### config.mk
export PLATFORM = ihp-sg13g2
export DESIGN_NAME = fetch_stage
export DESIGN_NICKNAME = d
export VERILOG_FILES = /design/src/rtl/fetch_pkg.sv /design/src/rtl/next_pc_gen.sv /design/src/rtl/fetch_stage.sv
export SDC_FILE = /design/constraint.sdc
export NUM_CORES = 1
export LEC_CHECK = 0
export CAP_MARGIN = 10
export CORE_AREA = 20 20 234 237
export CTS_CLUSTER_SIZE = 7
export DETAILED_ROUTE_END_ITERATION = 8
export DIE_AREA = 0 0 254 257
export DONT_BUFFER_PORTS = 1
export PLACE_DENSITY = 0.47
export SLEW_MARGIN = 20
export SYNTH_ARGS = -nofsm -noshare
export SYNTH_HDL_FRONTEND = slang
export SYNTH_HIERARCHICAL = 1
export SYNTH_SLANG_ARGS = --single-unit
### constraint.sdc
create_clock -name clk_i -period 2.65 [get_ports clk_i]
set_input_delay 0.6625 -clock clk_i [delete_from_list [all_inputs] [get_ports clk_i]]
set_output_delay 0.6625 -clock clk_i [all_outputs]
set_load 0.005 [all_outputs]
### src/rtl/fetch_pkg.sv
// Shared types for the instruction-fetch stage: FSM state, redirect kind and the IF/ID register layout.
package fetch_pkg;

  typedef enum logic {
    FETCH = 1'b0,
    FAULT = 1'b1
  } fetch_state_t;

  typedef enum logic {
    RD_BR   = 1'b0,
    RD_JALR = 1'b1
  } redirect_kind_t;

  // addi x0,x0,0
  localparam logic [31:0] NOP_INSTR_DEF = 32'h0000_0013;

  typedef struct packed {
    logic        valid;
    logic [31:0] instr;
    logic [31:0] pc;
    logic [31:0] pc_plus4;
  } if_id_t;

endpackage

### src/rtl/next_pc_gen.sv
// Combinational next-PC selection: sequential PC+4 or EX-stage redirect target with alignment check.
module next_pc_gen
  import fetch_pkg::*;
(
  input  logic [31:0]    pc_i,
  input  logic           redirect_i,
  input  redirect_kind_t kind_i,
  input  logic [31:0]    base_i,
  input  logic [31:0]    imm_i,
  output logic [31:0]    next_pc_o,
  output logic [31:0]    pc_plus4_o,
  output logic           misaligned_o
);

  logic [31:0] sum;
  logic [31:0] target;

  always_comb begin
    sum        = base_i + imm_i;
    target     = (kind_i == RD_JALR) ? (sum & ~32'h1) : sum;
    pc_plus4_o = pc_i + 32'd4;
    next_pc_o  = redirect_i ? target : pc_plus4_o;
    // JALR clears bit0 only, so a target ending in 2'b10 still faults here
    misaligned_o = redirect_i && (target[1:0] != 2'b00);
  end

endmodule

### src/rtl/fetch_stage.sv
// Instruction-fetch stage: PC register, FETCH/FAULT FSM, ROM address drive and IF/ID pipeline register.
//   state | meaning
//   FETCH | fetching from rom_addr_o = pc each cycle
//   FAULT | halted on misaligned target or out-of-range PC; left only by reset
module fetch_stage
  import fetch_pkg::*;
#(
  parameter logic [31:0] RESET_PC  = 32'h0000_0000,
  parameter int unsigned ROM_BYTES = 256,
  parameter logic [31:0] NOP_INSTR = NOP_INSTR_DEF
) (
  input  logic        clk_i,
  input  logic        rst_ni,
  input  logic        stall_i,
  input  logic        flush_i,
  input  logic        redirect_i,
  input  logic        redirect_kind_i,
  input  logic [31:0] redirect_base_i,
  input  logic [31:0] redirect_imm_i,
  output logic [31:0] rom_addr_o,
  input  logic [31:0] rom_dout_i,
  output logic        if_id_valid_o,
  output logic [31:0] if_id_instr_o,
  output logic [31:0] if_id_pc_o,
  output logic [31:0] if_id_pc_plus4_o,
  output logic        fault_o
);

  localparam logic [31:0] LAST_PC = 32'(ROM_BYTES - 4);

  fetch_state_t state_q, state_d;
  logic [31:0]  pc_q, pc_d;
  if_id_t       if_id_q, if_id_d;

  logic [31:0]  next_pc;
  logic [31:0]  pc_plus4;
  logic         misaligned;
  logic         out_of_range;
  if_id_t       bubble;

  next_pc_gen u_next_pc_gen (
    .pc_i         (pc_q),
    .redirect_i   (redirect_i),
    .kind_i       (redirect_kind_t'(redirect_kind_i)),
    .base_i       (redirect_base_i),
    .imm_i        (redirect_imm_i),
    .next_pc_o    (next_pc),
    .pc_plus4_o   (pc_plus4),
    .misaligned_o (misaligned)
  );

  assign out_of_range = (pc_q > LAST_PC);

  always_comb begin
    bubble   = '{valid: 1'b0, instr: NOP_INSTR, pc: if_id_q.pc, pc_plus4: if_id_q.pc_plus4};
    state_d  = state_q;
    pc_d     = pc_q;
    if_id_d  = if_id_q;

    case (state_q)
      FETCH: begin
        if (redirect_i) begin
          // wrong-path instruction at pc_q is squashed either way
          if_id_d = bubble;
          if (misaligned) begin
            state_d = FAULT;
          end else begin
            pc_d = next_pc;
          end
        end else if (stall_i) begin
          if (flush_i) begin
            if_id_d = bubble;
          end
        end else if (out_of_range) begin
          state_d = FAULT;
          if_id_d = bubble;
        end else begin
          pc_d = next_pc;
          if (flush_i) begin
            if_id_d = bubble;
          end else begin
            if_id_d = '{valid: 1'b1, instr: rom_dout_i, pc: pc_q, pc_plus4: pc_plus4};
          end
        end
      end
      FAULT: begin
        if_id_d = bubble;
      end
      default: begin
        state_d = FAULT;
        if_id_d = bubble;
      end
    endcase
  end

  always_ff @(posedge clk_i) begin
    if (!rst_ni) begin
      state_q <= FETCH;
      pc_q    <= RESET_PC;
      if_id_q <= '{valid: 1'b0, instr: NOP_INSTR, pc: 32'h0, pc_plus4: 32'h0};
    end else begin
      state_q <= state_d;
      pc_q    <= pc_d;
      if_id_q <= if_id_d;
    end
  end

  assign rom_addr_o       = pc_q;
  assign if_id_valid_o    = if_id_q.valid;
  assign if_id_instr_o    = if_id_q.instr;
  assign if_id_pc_o       = if_id_q.pc;
  assign if_id_pc_plus4_o = if_id_q.pc_plus4;
  assign fault_o          = (state_q == FAULT);

endmodule
# After elaboration in Yosys (flattened, before gate mapping)
# Index checks and enable logic that the tools add are counted.
[totals] register_bits=130 inputBits=102
[op_classes] n_addsub=2 n_lt_le_gt_ge=1 n_eq_ne=8 n_mux=17 n_bitwise=1 reduce_logical=4
[ops] operator="$mux W97" n=5
[ops] operator="$pmux W97 S2" n=1
[ops] operator="$mux W32" n=5
[ops] operator="$add A32 B3 Y32 const B" n=1
[ops] operator="$add A32 B32 Y32" n=1
[ops] operator="$gt A32 B8 Y1 const B" n=1
[ops] operator="$ne A2 B2 Y1 const B" n=6
[ops] operator="$mux W1" n=6
[ops] operator="$reduce_and A5 Y1" n=1
[ops] operator="$ne A4 B4 Y1 const B" n=1
[ops] operator="$reduce_and A4 Y1" n=1
[ops] operator="$ne A2 B1 Y1 const B" n=1
[ops] operator="$reduce_bool A2 Y1" n=1
[ops] operator="$logic_and A1 B1 Y1" n=1
[ops] operator="$not A1 Y1" n=1

# Depth between registers and ports, before layout
# Gate-level depths: netlist of the first run.
[logic_depth] depth_word=7 depth_mapped=18

# Cells and area by module
# Netlist of the first run, hierarchy kept.
[by_module_without_submodules] mod="fetch_stage" n_inst=1 cells_per_inst=432 area_per_inst_um2=8947.5 seq_area_each_um2=5192.8
[by_module_without_submodules] mod="next_pc_gen" n_inst=1 cells_per_inst=440 area_per_inst_um2=4559.4 seq_area_each_um2=0.0

# Least setup slack after synthesis of the first run
# OpenSTA, ideal clock, no wires.
[synth_path] kind="input to register" from="input port redirect_base_i[11]" to="register pc_q[30], in the netlist rom_addr_o[30]" t_arrival_ns=2.334 path_slack_ns=0.198 stages=15 n_path_buf=2 path_cell_list="buf_2 > a22oi_1 > and3_1 > a221oi_1 > o21ai_1 > nand3_1 > a221oi_1 > buf_2 > o21ai_1 > a221oi_1 > a21oi_2 > or4_1 > nand3_1 > and2_1 > mux2_1"
[synth_between] elab_chain_cells=5 word_cells_on_any_way=6 cone_classes="add/sub (1); mux (5)"
[synth_rtl] element="start: declaration" line="fetch_stage.sv:18" source="input logic [31:0] redirect_base_i,"
[synth_rtl] element="$add A32 B32 Y32 *" line="next_pc_gen.sv:19" source="sum = base_i + imm_i;"
[synth_rtl] element="$mux W32 *" line="next_pc_gen.sv:22" source="next_pc_o = redirect_i ? target : pc_plus4_o;"
[synth_rtl] element="named net next_pc[30]" line="fetch_stage.sv:35" source="logic [31:0] next_pc;"
[synth_rtl] element="$mux W32" line="fetch_stage.sv:74" source="end else if (out_of_range) begin"
[synth_rtl] element="$mux W32" line="fetch_stage.sv:70" source="end else if (stall_i) begin"
[synth_rtl] element="$mux W32 *" line="fetch_stage.sv:62" source="if (redirect_i) begin"
[synth_rtl] element="end signal: assignment" line="fetch_stage.sv:103" source="pc_q <= pc_d;"
[synth_rtl] element="end: declaration" line="fetch_stage.sv:32" source="logic [31:0] pc_q, pc_d;"
# The timed path passes the listed nets; every way through them passes the cells marked *. The select of a mux whose other input is x is not followed.
# A chain may end at the register's enable or synchronous reset.

# Final worst setup path of the first run
[layout_path] from="register pc_q[3], in the netlist rom_addr_o[3]" to="register pc_q[31], in the netlist rom_addr_o[31]"
[layout_between] elab_chain_cells=5 word_cells_on_any_way=9 cone_classes="add/sub (1); order compare (1); eq/ne (1); mux (5); reduce/logical (1)"
[layout_rtl] element="$add A32 B3 Y32 *" line="next_pc_gen.sv:21" source="pc_plus4_o = pc_i + 32'd4;"
[layout_rtl] element="named net pc_plus4[31]" line="fetch_stage.sv:36" source="logic [31:0] pc_plus4;"
[layout_rtl] element="$mux W32 *" line="next_pc_gen.sv:22"
[layout_rtl] element="named net next_pc[31]" line="fetch_stage.sv:35"
[layout_rtl] element="$mux W32" line="fetch_stage.sv:74"
[layout_rtl] element="$mux W32" line="fetch_stage.sv:70"
[layout_rtl] element="$mux W32 *" line="fetch_stage.sv:62"
# Marked as above.

==> qor.txt, run 1 <==
RePlAce Congestion -> 0.562
Failing checks -> fanout limit
Dpl cells -> 954
Largest net degree at the start of global routing -> 139
Fin. Hold Viols -> 0
Rel. slew slack -> 88.4%
Setup WS pre-CTS -> 0.0506 ns
Sequential share of the synthesized area -> 38.4%
Synthesis-stage register bit count -> 106
Clock Latency Late Sink -> 0.31 ns
Metal3 wire length -> 16,000 µm
CTS root buffer -> buf_8
First-pass GRT wire length -> 45,900 µm
Die width -> 254 µm
Total Routed Length -> 31,300 µm
CTS max path bufs -> 2
Die area -> 0.0653 mm²
Final Instance Area -> 0.0147 mm²
DRC -> 0
IO Pins -> 232
IR drop worst, VDD -> 0.00341 V
Routed Antenna Nets -> 0
WHS Path Cells -> 2
Fin crit share -> 88.8%
WL Metal4 -> 89 µm
Share of cells above drive strength 1 -> 3.68%
WP data arrival -> 2.53 ns
RSZ-0062 raised after global routing -> no
WL Metal2 -> 15,200 µm
Row cnt -> 56
Most frequent cells in the layout -> and2_1, dfrbpq_1, tiehi
Fmax -> 425 MHz
Worst clock skew -> 0.0157 ns
Syn avg cell area -> 15.5 µm²
Mapped Area -> 0.0135 mm²
H-tree depth -> 4
HP Class -> reg2reg
Endpoints failing setup -> 0
FF/Latch Area -> 0.00519 mm²
Total negative slack -> 0 ns
Slew @ Worst Pin -> 0.290 ns
Number of max-fanout violations in the final report -> 1
Max-cap violations -> 0
Tap cells -> 0
Multi-input gate area -> 0.00736 mm²
Setup CP Type -> reg2reg
Initial antenna violation count -> 0
IO buf count -> 0
Post-synth cell types -> 36
Total GRT Usage -> 6.31%
Fin crit period -> 2.35 ns
Vias per cell -> 5.78
Leak Pwr -> 1970 nW
Clk pin slew, worst setup/hold paths -> 0.03 ns
Startpoint types -> register
Final WS setup -> 0.296 ns
Die boundary height -> 257 µm
DR vias -> 5,651
Design Power -> 4.22 mW
Avg WL per Cell -> 32.0 µm
Non-Filler Instances -> 978
Hpwl dp -> 24,900 µm
Nets -> 1,076
Outcome -> finished, violations left
Commonest non-fill, non-tap cell in the layout -> and2_1
Worst Path Max Fanout -> 5
Cts bufs inserted -> 17
Final Slew Violations -> 0
Worst endpoint required time -> 2.83 ns
Initial drt markers -> 160
Fin util -> 32.5%
TritonCTS clock tree -> built
Vias in the first global route -> 6,023
Antenna diodes -> 0
Sink Count -> 106
Syn. warnings -> 4
Synth Flop Type -> dfrbpq_1
GR Overflow Total -> 0
Router iterations before antenna repair -> 4
P&R area growth vs syn -> 8.84%
Pwr Density -> 287 mW/mm²
Fill cells -> 2,986
Initial core utilization -> 29.9%
Reg2Reg Depth -> 13
Core area -> 0.0452 mm²
Hold slack -> 0.318 ns
Dpl cell area -> 0.0139 mm²
Synth Instances -> 872
CP Capture Type -> register
[area by class of cell]
class                   instances  area share, %
multi-input cells             657           50.1
tie cells                     130           6.42
repair buffers                 39           2.02
clock buffers                  17           5.10
flip-flops and latches        106           35.3
inverters                      23          0.852
clock inverters                 6          0.222
[sequential cells by signal, indices dropped and copies added, names as in the netlist]
signal and count:
if_id_instr_o 32, if_id_pc_plus4_o 32, rom_addr_o 32, if_id_pc_o 8
fault_o 1, if_id_valid_o 1
[cell families (layout without fill, tap and decap cells)]
kind of cell    Yosys count  count (layout)  synth area share (%)
mux                      77              77                  10.3
buf+inv                 107              85                  7.07
flops                   106             106                  38.4
simple gates            344             344                  23.4
other cells               2             130                 0.107
compound gates          146             146                  11.0
xor+xnor                 90              90                  9.67
[per-layer routing]
metal | share of wire, % | global-route usage (%)
Metal2 | 49 | 14.0
Metal3 | 51 | 11.5
Metal4 | 0.28 | 0
Metal5 | 0 | 0
[worst max-delay path: stages, from the launching register on]
cell	delay (ns)
dfrbpq_1	0.18
and4_2	0.23
and4_2	0.22
and3_2	0.19
and4_2	0.23
and2_2	0.16
and3_2	0.19
and2_2	0.13
nand3_1	0.10
xnor2_1	0.18
nor2_2	0.07
nor4_2	0.14
and2_1	0.11
mux2_1	0.09
[final timing paths]
check / start / slack [ns] / end
setup reg to reg: rom_addr_o[3] / 0.30 / rom_addr_o[31]
setup / recovery: rom_addr_o[3] / 0.30 / rom_addr_o[31]
hold reg to reg: if_id_instr_o[8] / 0.32 / if_id_instr_o[8]
hold / removal: if_id_instr_o[8] / 0.32 / if_id_instr_o[8]
[repair_timing]
action / in CTS / in global routing
gates resized for setup: 0 / 5
setup endpoints to repair: 0 / 1
setup buffers: 0 / 1
hold buffers: 0 / 0
[cell usage after synthesis (9+ instances only)]
cell / count / area, µm²
a21oi_1: 45 / 408
or2_1: 14 / 127
a221oi_1: 11 / 160
nand2_1: 36 / 261
and2_1: 119 / 1080
buf_1: 63 / 457
mux2_1: 77 / 1400
xor2_1: 31 / 450
nor2b_1: 41 / 372
buf_8: 11 / 259
inv_1: 23 / 125
nor2_1: 50 / 363
o21ai_1: 46 / 417
dfrbpq_1: 106 / 5190
and3_1: 13 / 165
nand3_1: 25 / 227
xnor2_1: 59 / 856
a22oi_1: 34 / 369
a21o_1: 9 / 114
[where the power goes]
group | internal [mW] | switching (mW)
Combinational | 0.250 | 0.267
Sequential | 2.23 | 0.0596
Clock | 0.911 | 0.493
Power figures use the tool's default switching activity.
==> run 2, diff against run 1 <==
- PLACE_DENSITY: 0.47 -> unset
- PLACE_DENSITY_LB_ADDON: unset -> 0.25
==> run 2 against run 1 <==
Net effect: the flow still finishes with violations (fanout limit); global-route usage barely moved; hold slack improved by 0.0042 ns; clock skew fell by 0.010 ns; via count hardly changed; fmax shrank 1.4%; die area did not move; setup slack got worse by 0.034 ns; core utilization down 0.060 points; count of clock-buffer cells in the layout unchanged; combinational power down 2%; critical path type unchanged; highest routed layer unchanged.
==> qor.txt, run 2 (synthesis results as in run 1) <==
Initial drt markers -> 205 (was 160)
Fin. Hold Viols -> 0 (unchanged)
Non-Filler Instances -> 977 (was 978)
Most frequent cells in the layout -> and2_1, dfrbpq_1, tiehi (unchanged)
Worst Path Max Fanout -> 5 (unchanged)
Max-cap violations -> 0 (unchanged)
Slew @ Worst Pin -> 0.262 ns (was 0.290 ns)
Share of cells above drive strength 1 -> 3.17% (was 3.68%)
Worst clock skew -> 0.00550 ns (was 0.0157 ns)
IO Pins -> 232 (unchanged)
Final Instance Area -> 0.0147 mm² (about the same)
CTS root buffer -> buf_8 (unchanged)
RSZ-0062 raised after global routing -> no (unchanged)
Hpwl dp -> 25,000 µm (was 24,900 µm)
Tap cells -> 0 (unchanged)
Row cnt -> 56 (unchanged)
Setup WS pre-CTS -> -0.0610 ns (was 0.0506 ns)
Avg WL per Cell -> 32.0 µm (about the same)
# hold bufs at CTS -> 0 (unchanged)
Dpl cells -> 953 (was 954)
Failing checks -> fanout limit (unchanged)
GR Overflow Total -> 0 (unchanged)
WL Metal4 -> 105 µm (was 89 µm)
RePlAce Congestion -> 0.571 (was 0.562)
Design Power -> 4.22 mW (about the same)
DRC -> 0 (unchanged)
Fin crit share -> 90.1% (was 88.8%)
Core area -> 0.0452 mm² (unchanged)
Number of max-fanout violations in the final report -> 1 (unchanged)
Antenna diodes -> 0 (unchanged)
Clk pin slew, worst setup/hold paths -> 0.03 ns (about the same)
First-pass GRT wire length -> 46,000 µm (was 45,900 µm)
Cts bufs inserted -> 17 (unchanged)
Top Metal Used -> Metal4 (unchanged)
Fin crit period -> 2.39 ns (was 2.35 ns)
Endpoints failing setup -> 0 (unchanged)
Final WS setup -> 0.261 ns (was 0.296 ns)
Dpl cell area -> 0.0139 mm² (about the same)
Worst endpoint required time -> 2.83 ns (about the same)
Vias in the first global route -> 6,035 (was 6,023)
Rel. slew slack -> 89.6% (was 88.4%)
Sink Count -> 106 (unchanged)
Routed Antenna Nets -> 0 (unchanged)
Router iterations before antenna repair -> 4 (unchanged)
Nets -> 1,075 (was 1,076)
Total Routed Length -> 31,200 µm (was 31,300 µm)
IR drop worst, VDD -> 0.00328 V (was 0.00341 V)
Commonest non-fill, non-tap cell in the layout -> and2_1 (unchanged)
Total negative slack -> 0 ns (unchanged)
Final Slew Violations -> 0 (unchanged)
Die boundary height -> 257 µm (unchanged)
Total GRT Usage -> 6.31% (about the same)
Vias per cell -> 5.79 (was 5.78)
CTS max path bufs -> 2 (unchanged)
Startpoint types -> register (unchanged)
Clock Latency Late Sink -> 0.30 ns (was 0.31 ns)
Pwr Density -> 287 mW/mm² (about the same)
Die area -> 0.0653 mm² (unchanged)
WP data arrival -> 2.57 ns (was 2.53 ns)
Outcome -> finished, violations left (unchanged)
Largest net degree at the start of global routing -> 139 (unchanged)
Setup CP Type -> reg2reg (unchanged)
Metal3 wire length -> 15,800 µm (was 16,000 µm)
Die width -> 254 µm (unchanged)
Initial antenna violation count -> 0 (unchanged)
WL Metal2 -> 15,300 µm (was 15,200 µm)
P&R area growth vs syn -> 8.64% (was 8.84%)
Initial core utilization -> 29.9% (unchanged)
TritonCTS clock tree -> built (unchanged)
Reg-to-Reg Start -> rom_addr_o[3] (unchanged)
HP Class -> reg2reg (unchanged)
H-tree depth -> 4 (unchanged)
Hold path start -> if_id_instr_o[11] (was if_id_instr_o[8])
Setup crit start -> rom_addr_o[3] (unchanged)
IO buf count -> 0 (unchanged)
Leak Pwr -> 1960 nW (was 1970 nW)
CP Capture Type -> register (unchanged)
DR vias -> 5,652 (was 5,651)
Fmax -> 419 MHz (was 425 MHz)
-- run 2: critical path: stages, from the launching register on --
cell and delay, ns:
dfrbpq_1 0.18, and4_2 0.23, and4_2 0.22, and3_1 0.20, and4_2 0.25, and2_2 0.15
and3_1 0.20, and2_2 0.15, nand3_1 0.10, xnor2_1 0.17, nor2_2 0.07, nor4_1 0.15
and2_1 0.11, mux2_1 0.09
-- run 2: repair_timing --
item | CTS | global route
gates resized for setup | 0 | 2
endpoints found under the setup margin | 0 | 1
setup buffers | 0 | 1
endpoints found under the hold margin | 0 | 0
-- run 2: through the flow --
step | hold WS [ns] | utilization, %
detailed placement | 0.314 | 30.7
global route | 0.342 | 32.5
floorplan | 0.289 | -
finish | 0.322 | 32.5
global placement | 0.312 | 30.7
CTS | 0.323 | 32.4
-- run 2: layout make-up --
class / count / area [µm²]
tie: 130 / 943
clock buffer: 17 / 749
multi-input combinational: 657 / 7350
inverter: 23 / 125
timing repair buffer: 38 / 281
sequential: 106 / 5190
clock inverter: 6 / 32.7
fill: 3023 / 30500
-- run 2: where the power goes --
group | internal (mW) | switching [mW]
combinational | 0.248 | 0.261
sequential | 2.23 | 0.0602
clock | 0.911 | 0.498
-- run 2: path summary, 6_finish.rpt --
kind / to / slack [ns] / cells past startpoint
worst max-delay path: rom_addr_o[31] / 0.26 / 13
worst min-delay path: if_id_instr_o[11] / 0.32 / 2
worst min register to register: if_id_instr_o[11] / 0.32 / 2
worst max register to register: rom_addr_o[31] / 0.26 / 13
-- run 2: layer usage --
layer	vias to the layer above	GRT usage [%]
Metal5	-	0
Metal1	3092	-
Metal4	0	0
Metal3	18	11.5
Metal2	2542	14.0
==> run 3, diff against run 2 <==
- CORE_AREA: 20 20 234 237 -> 20 20 249 252
- DIE_AREA: 0 0 254 257 -> 0 0 269 272
==> run 3 against run 2 <==
Net effect: the flow still finishes with violations (fanout limit); non-clock buffer count rose by 4; sequential power barely moved; die area rose by 12%; clock skew barely moved; design area rose by 0.22%; setup slack got worse by 0.057 ns; clock power barely moved; total power rose by 0.52%; critical path type unchanged; critical endpoint unchanged; largest cell class unchanged.
==> qor.txt, run 3 (synthesis results as in run 1) <==
Sw frac -> 19.8% (was 19.4%)
Worst Path Max Fanout -> 5 (unchanged)
Tap cells -> 0 (unchanged)
Startpoint types -> register (unchanged)
Vias in the first global route -> 6,086 (was 6,035)
DRC -> 0 (unchanged)
HP Class -> reg2reg (unchanged)
GR Overflow Total -> 0 (unchanged)
Final Instance Area -> 0.0147 mm² (about the same)
Number of max-fanout violations in the final report -> 1 (unchanged)
NetSw -> 837 µW (was 819 µW)
Endpoints failing setup -> 0 (unchanged)
CP peak stage delay -> 0.25 ns (about the same)
Max-cap violations -> 0 (unchanged)
Die boundary height -> 272 µm (was 257 µm)
P&R area growth vs syn -> 8.88% (was 8.64%)
First-pass GRT wire length -> 47,200 µm (was 46,000 µm)
Clk pin slew, worst setup/hold paths -> 0.03 ns (about the same)
Final WS setup -> 0.205 ns (was 0.261 ns)
Pwr Density -> 288 mW/mm² (was 287 mW/mm²)
Reg-to-Reg Start -> rom_addr_o[3] (unchanged)
Hpwl dp -> 25,900 µm (was 25,000 µm)
IO Pins -> 232 (unchanged)
Crit-path slowest cell -> and4_2 (unchanged)
CTS root buffer -> buf_8 (unchanged)
Setup CP Type -> reg2reg (unchanged)
Reg-to-reg endpoint -> rom_addr_o[31] (unchanged)
IR drop worst, VDD -> 0.00527 V (was 0.00328 V)
WP data arrival -> 2.63 ns (was 2.57 ns)
Most frequent cells in the layout -> and2_1, dfrbpq_1, tiehi (unchanged)
Total GRT Usage -> 5.82% (was 6.31%)
CTS max path bufs -> 2 (unchanged)
Crit path cell chain -> and4_1 -> and4_2 -> and3_1 -> and4_2 -> and2_2 -> and3_1 -> and2_2 -> nand3_1 -> xnor2_1 -> nor2_2 -> nor4_1 -> and2_1 -> mux2_1 (was and4_2 -> and4_2 -> and3_1 -> and4_2 -> and2_2 -> and3_1 -> and2_2 -> nand3_1 -> xnor2_1 -> nor2_2 -> nor4_1 -> and2_1 -> mux2_1)
Setup WS pre-CTS -> -0.0188 ns (was -0.0610 ns)
Fin crit share -> 92.3% (was 90.1%)
Fmax -> 409 MHz (was 419 MHz)
Final Slew Violations -> 0 (unchanged)
RSZ-0062 raised after global routing -> no (unchanged)
Cts bufs inserted -> 17 (unchanged)
Worst Hold End -> if_id_instr_o[5] (was if_id_instr_o[11])
WHS Path Cells -> 2 (unchanged)
Avg WL per Cell -> 33.0 µm (was 32.0 µm)
Router iterations before antenna repair -> 4 (unchanged)
Share of cells above drive strength 1 -> 3.36% (was 3.17%)
Design Power -> 4.24 mW (was 4.22 mW)
Reg2Reg Setup Slack -> 0.20 ns (was 0.26 ns)
Largest net degree at the start of global routing -> 139 (unchanged)
Vias per cell -> 5.89 (was 5.79)
Reg2Reg Depth -> 13 (unchanged)
Routed Antenna Nets -> 0 (unchanged)
Clock Latency Late Sink -> 0.30 ns (about the same)
Commonest non-fill, non-tap cell in the layout -> and2_1 (unchanged)
Hold path start -> if_id_instr_o[5] (was if_id_instr_o[11])
Total Routed Length -> 32,300 µm (was 31,200 µm)
DR vias -> 5,778 (was 5,652)
Antenna diodes -> 0 (unchanged)
Die width -> 269 µm (was 254 µm)
TritonCTS clock tree -> built (unchanged)
Fin crit period -> 2.45 ns (was 2.39 ns)
Flop pwr share -> 54.2% (was 54.5%)
Rel. slew slack -> 89.5% (was 89.6%)
H-tree depth -> 4 (unchanged)
CP Capture Type -> register (unchanged)
Initial core utilization -> 26.1% (was 29.9%)
Core area -> 0.0518 mm² (was 0.0452 mm²)
Die area -> 0.0732 mm² (was 0.0653 mm²)
Dpl cell area -> 0.0139 mm² (about the same)
Clock network power share -> 33.5% (about the same)
RePlAce Congestion -> 0.557 (was 0.571)
Logic pwr share -> 12.3% (was 12.1%)
Worst endpoint required time -> 2.83 ns (about the same)
IO buf count -> 0 (unchanged)
Failing checks -> fanout limit (unchanged)
Row cnt -> 60 (was 56)
Worst clock skew -> 0.00590 ns (was 0.00550 ns)
Initial drt markers -> 160 (was 205)
Initial antenna violation count -> 0 (unchanged)
Sink Count -> 106 (unchanged)
Leak Pwr -> 2370 nW (was 1960 nW)
P_int -> 3.40 mW (was 3.39 mW)
Fin util -> 28.4% (was 32.5%)
Slew @ Worst Pin -> 0.263 ns (was 0.262 ns)
Nets -> 1,079 (was 1,075)
Fin. Hold Viols -> 0 (unchanged)
Outcome -> finished, violations left (unchanged)
-- run 3: changes by cell type in the layout (fill, tap and decap cells not counted) --
cell,previous run,this run
and4_1,4,5
buf_1,35,36
and4_2,3,2
buf_2,3,6
-- run 3: critical path, delay by kind of cell (launching register included) --
| family | cells | cell delay (ns) |
|---|---|---|
| DFF | 1 | 0.18 |
| muxes | 1 | 0.09 |
| and+or+nand+nor | 11 | 1.86 |
| xor gates and xnor gates | 1 | 0.19 |
-- run 3: timing repair --
item | CTS | global route
resized for setup | 0 | 1
endpoints found under the setup margin | 0 | 1
hold buffers | 0 | 0
setup buffers | 0 | 1
-- run 3: per-layer routing --
metal   routed length [µm]  share of wire [%]  up-vias  global-route usage [%]
Metal5                   0                  0        -                       0
Metal4                 160               0.49        0                       0
Metal3               16500                 51       43                    10.6
Metal2               15700                 48     2642                    12.8
Metal1                   -                  -     3093                       -
-- run 3: worst max-delay path by stage --
stage	slack, ns	startpoint	end	depth (start not counted)
floorplan	0.20	redirect_base_i[11]	rom_addr_o[30]	15
global placement	0.005	redirect_imm_i[4]	rom_addr_o[30]	15
detailed placement	-0.02	redirect_imm_i[4]	rom_addr_o[30]	15
CTS	0.15	rom_addr_o[3]	rom_addr_o[31]	13
global route	0.006	rom_addr_o[3]	rom_addr_o[31]	13
finish	0.20	rom_addr_o[3]	rom_addr_o[31]	13
-- run 3: area by class of cell --
| cell class | instances | area, µm² |
|---|---|---|
| multi-input combinational | 657 | 7350 |
| timing repair buffer | 42 | 316 |
| fill | 3528 | 37100 |
| tie | 130 | 943 |
| sequential | 106 | 5190 |
| clock inverter | 6 | 32.7 |
| inverter | 23 | 125 |
| clock buffer | 17 | 749 |
-- run 3: metrics by stage --
step / hold WS [ns] / setup TNS [ns] / instances
2_1_floorplan: 0.289 / 0 / 1000
3_3_place_gp: 0.313 / 0 / 957
3_5_place_dp: 0.313 / -0.0199 / 957
4_1_cts: 0.322 / 0 / 980
5_1_grt: 0.343 / 0 / 981
6_report: 0.319 / 0 / 981
-- run 3: power groups by stage --
| stage | Combinational [mW] | Sequential, mW | Clock, mW |
|---|---|---|---|
| floorplan | 0.458 | 2.30 | 0 |
| global placement | 0.522 | 2.32 | 0 |
| detailed placement | 0.523 | 2.32 | 0 |
| CTS | 0.526 | 2.30 | 1.48 |
| global route | 0.588 | 2.30 | 1.54 |
| finish | 0.520 | 2.30 | 1.42 |
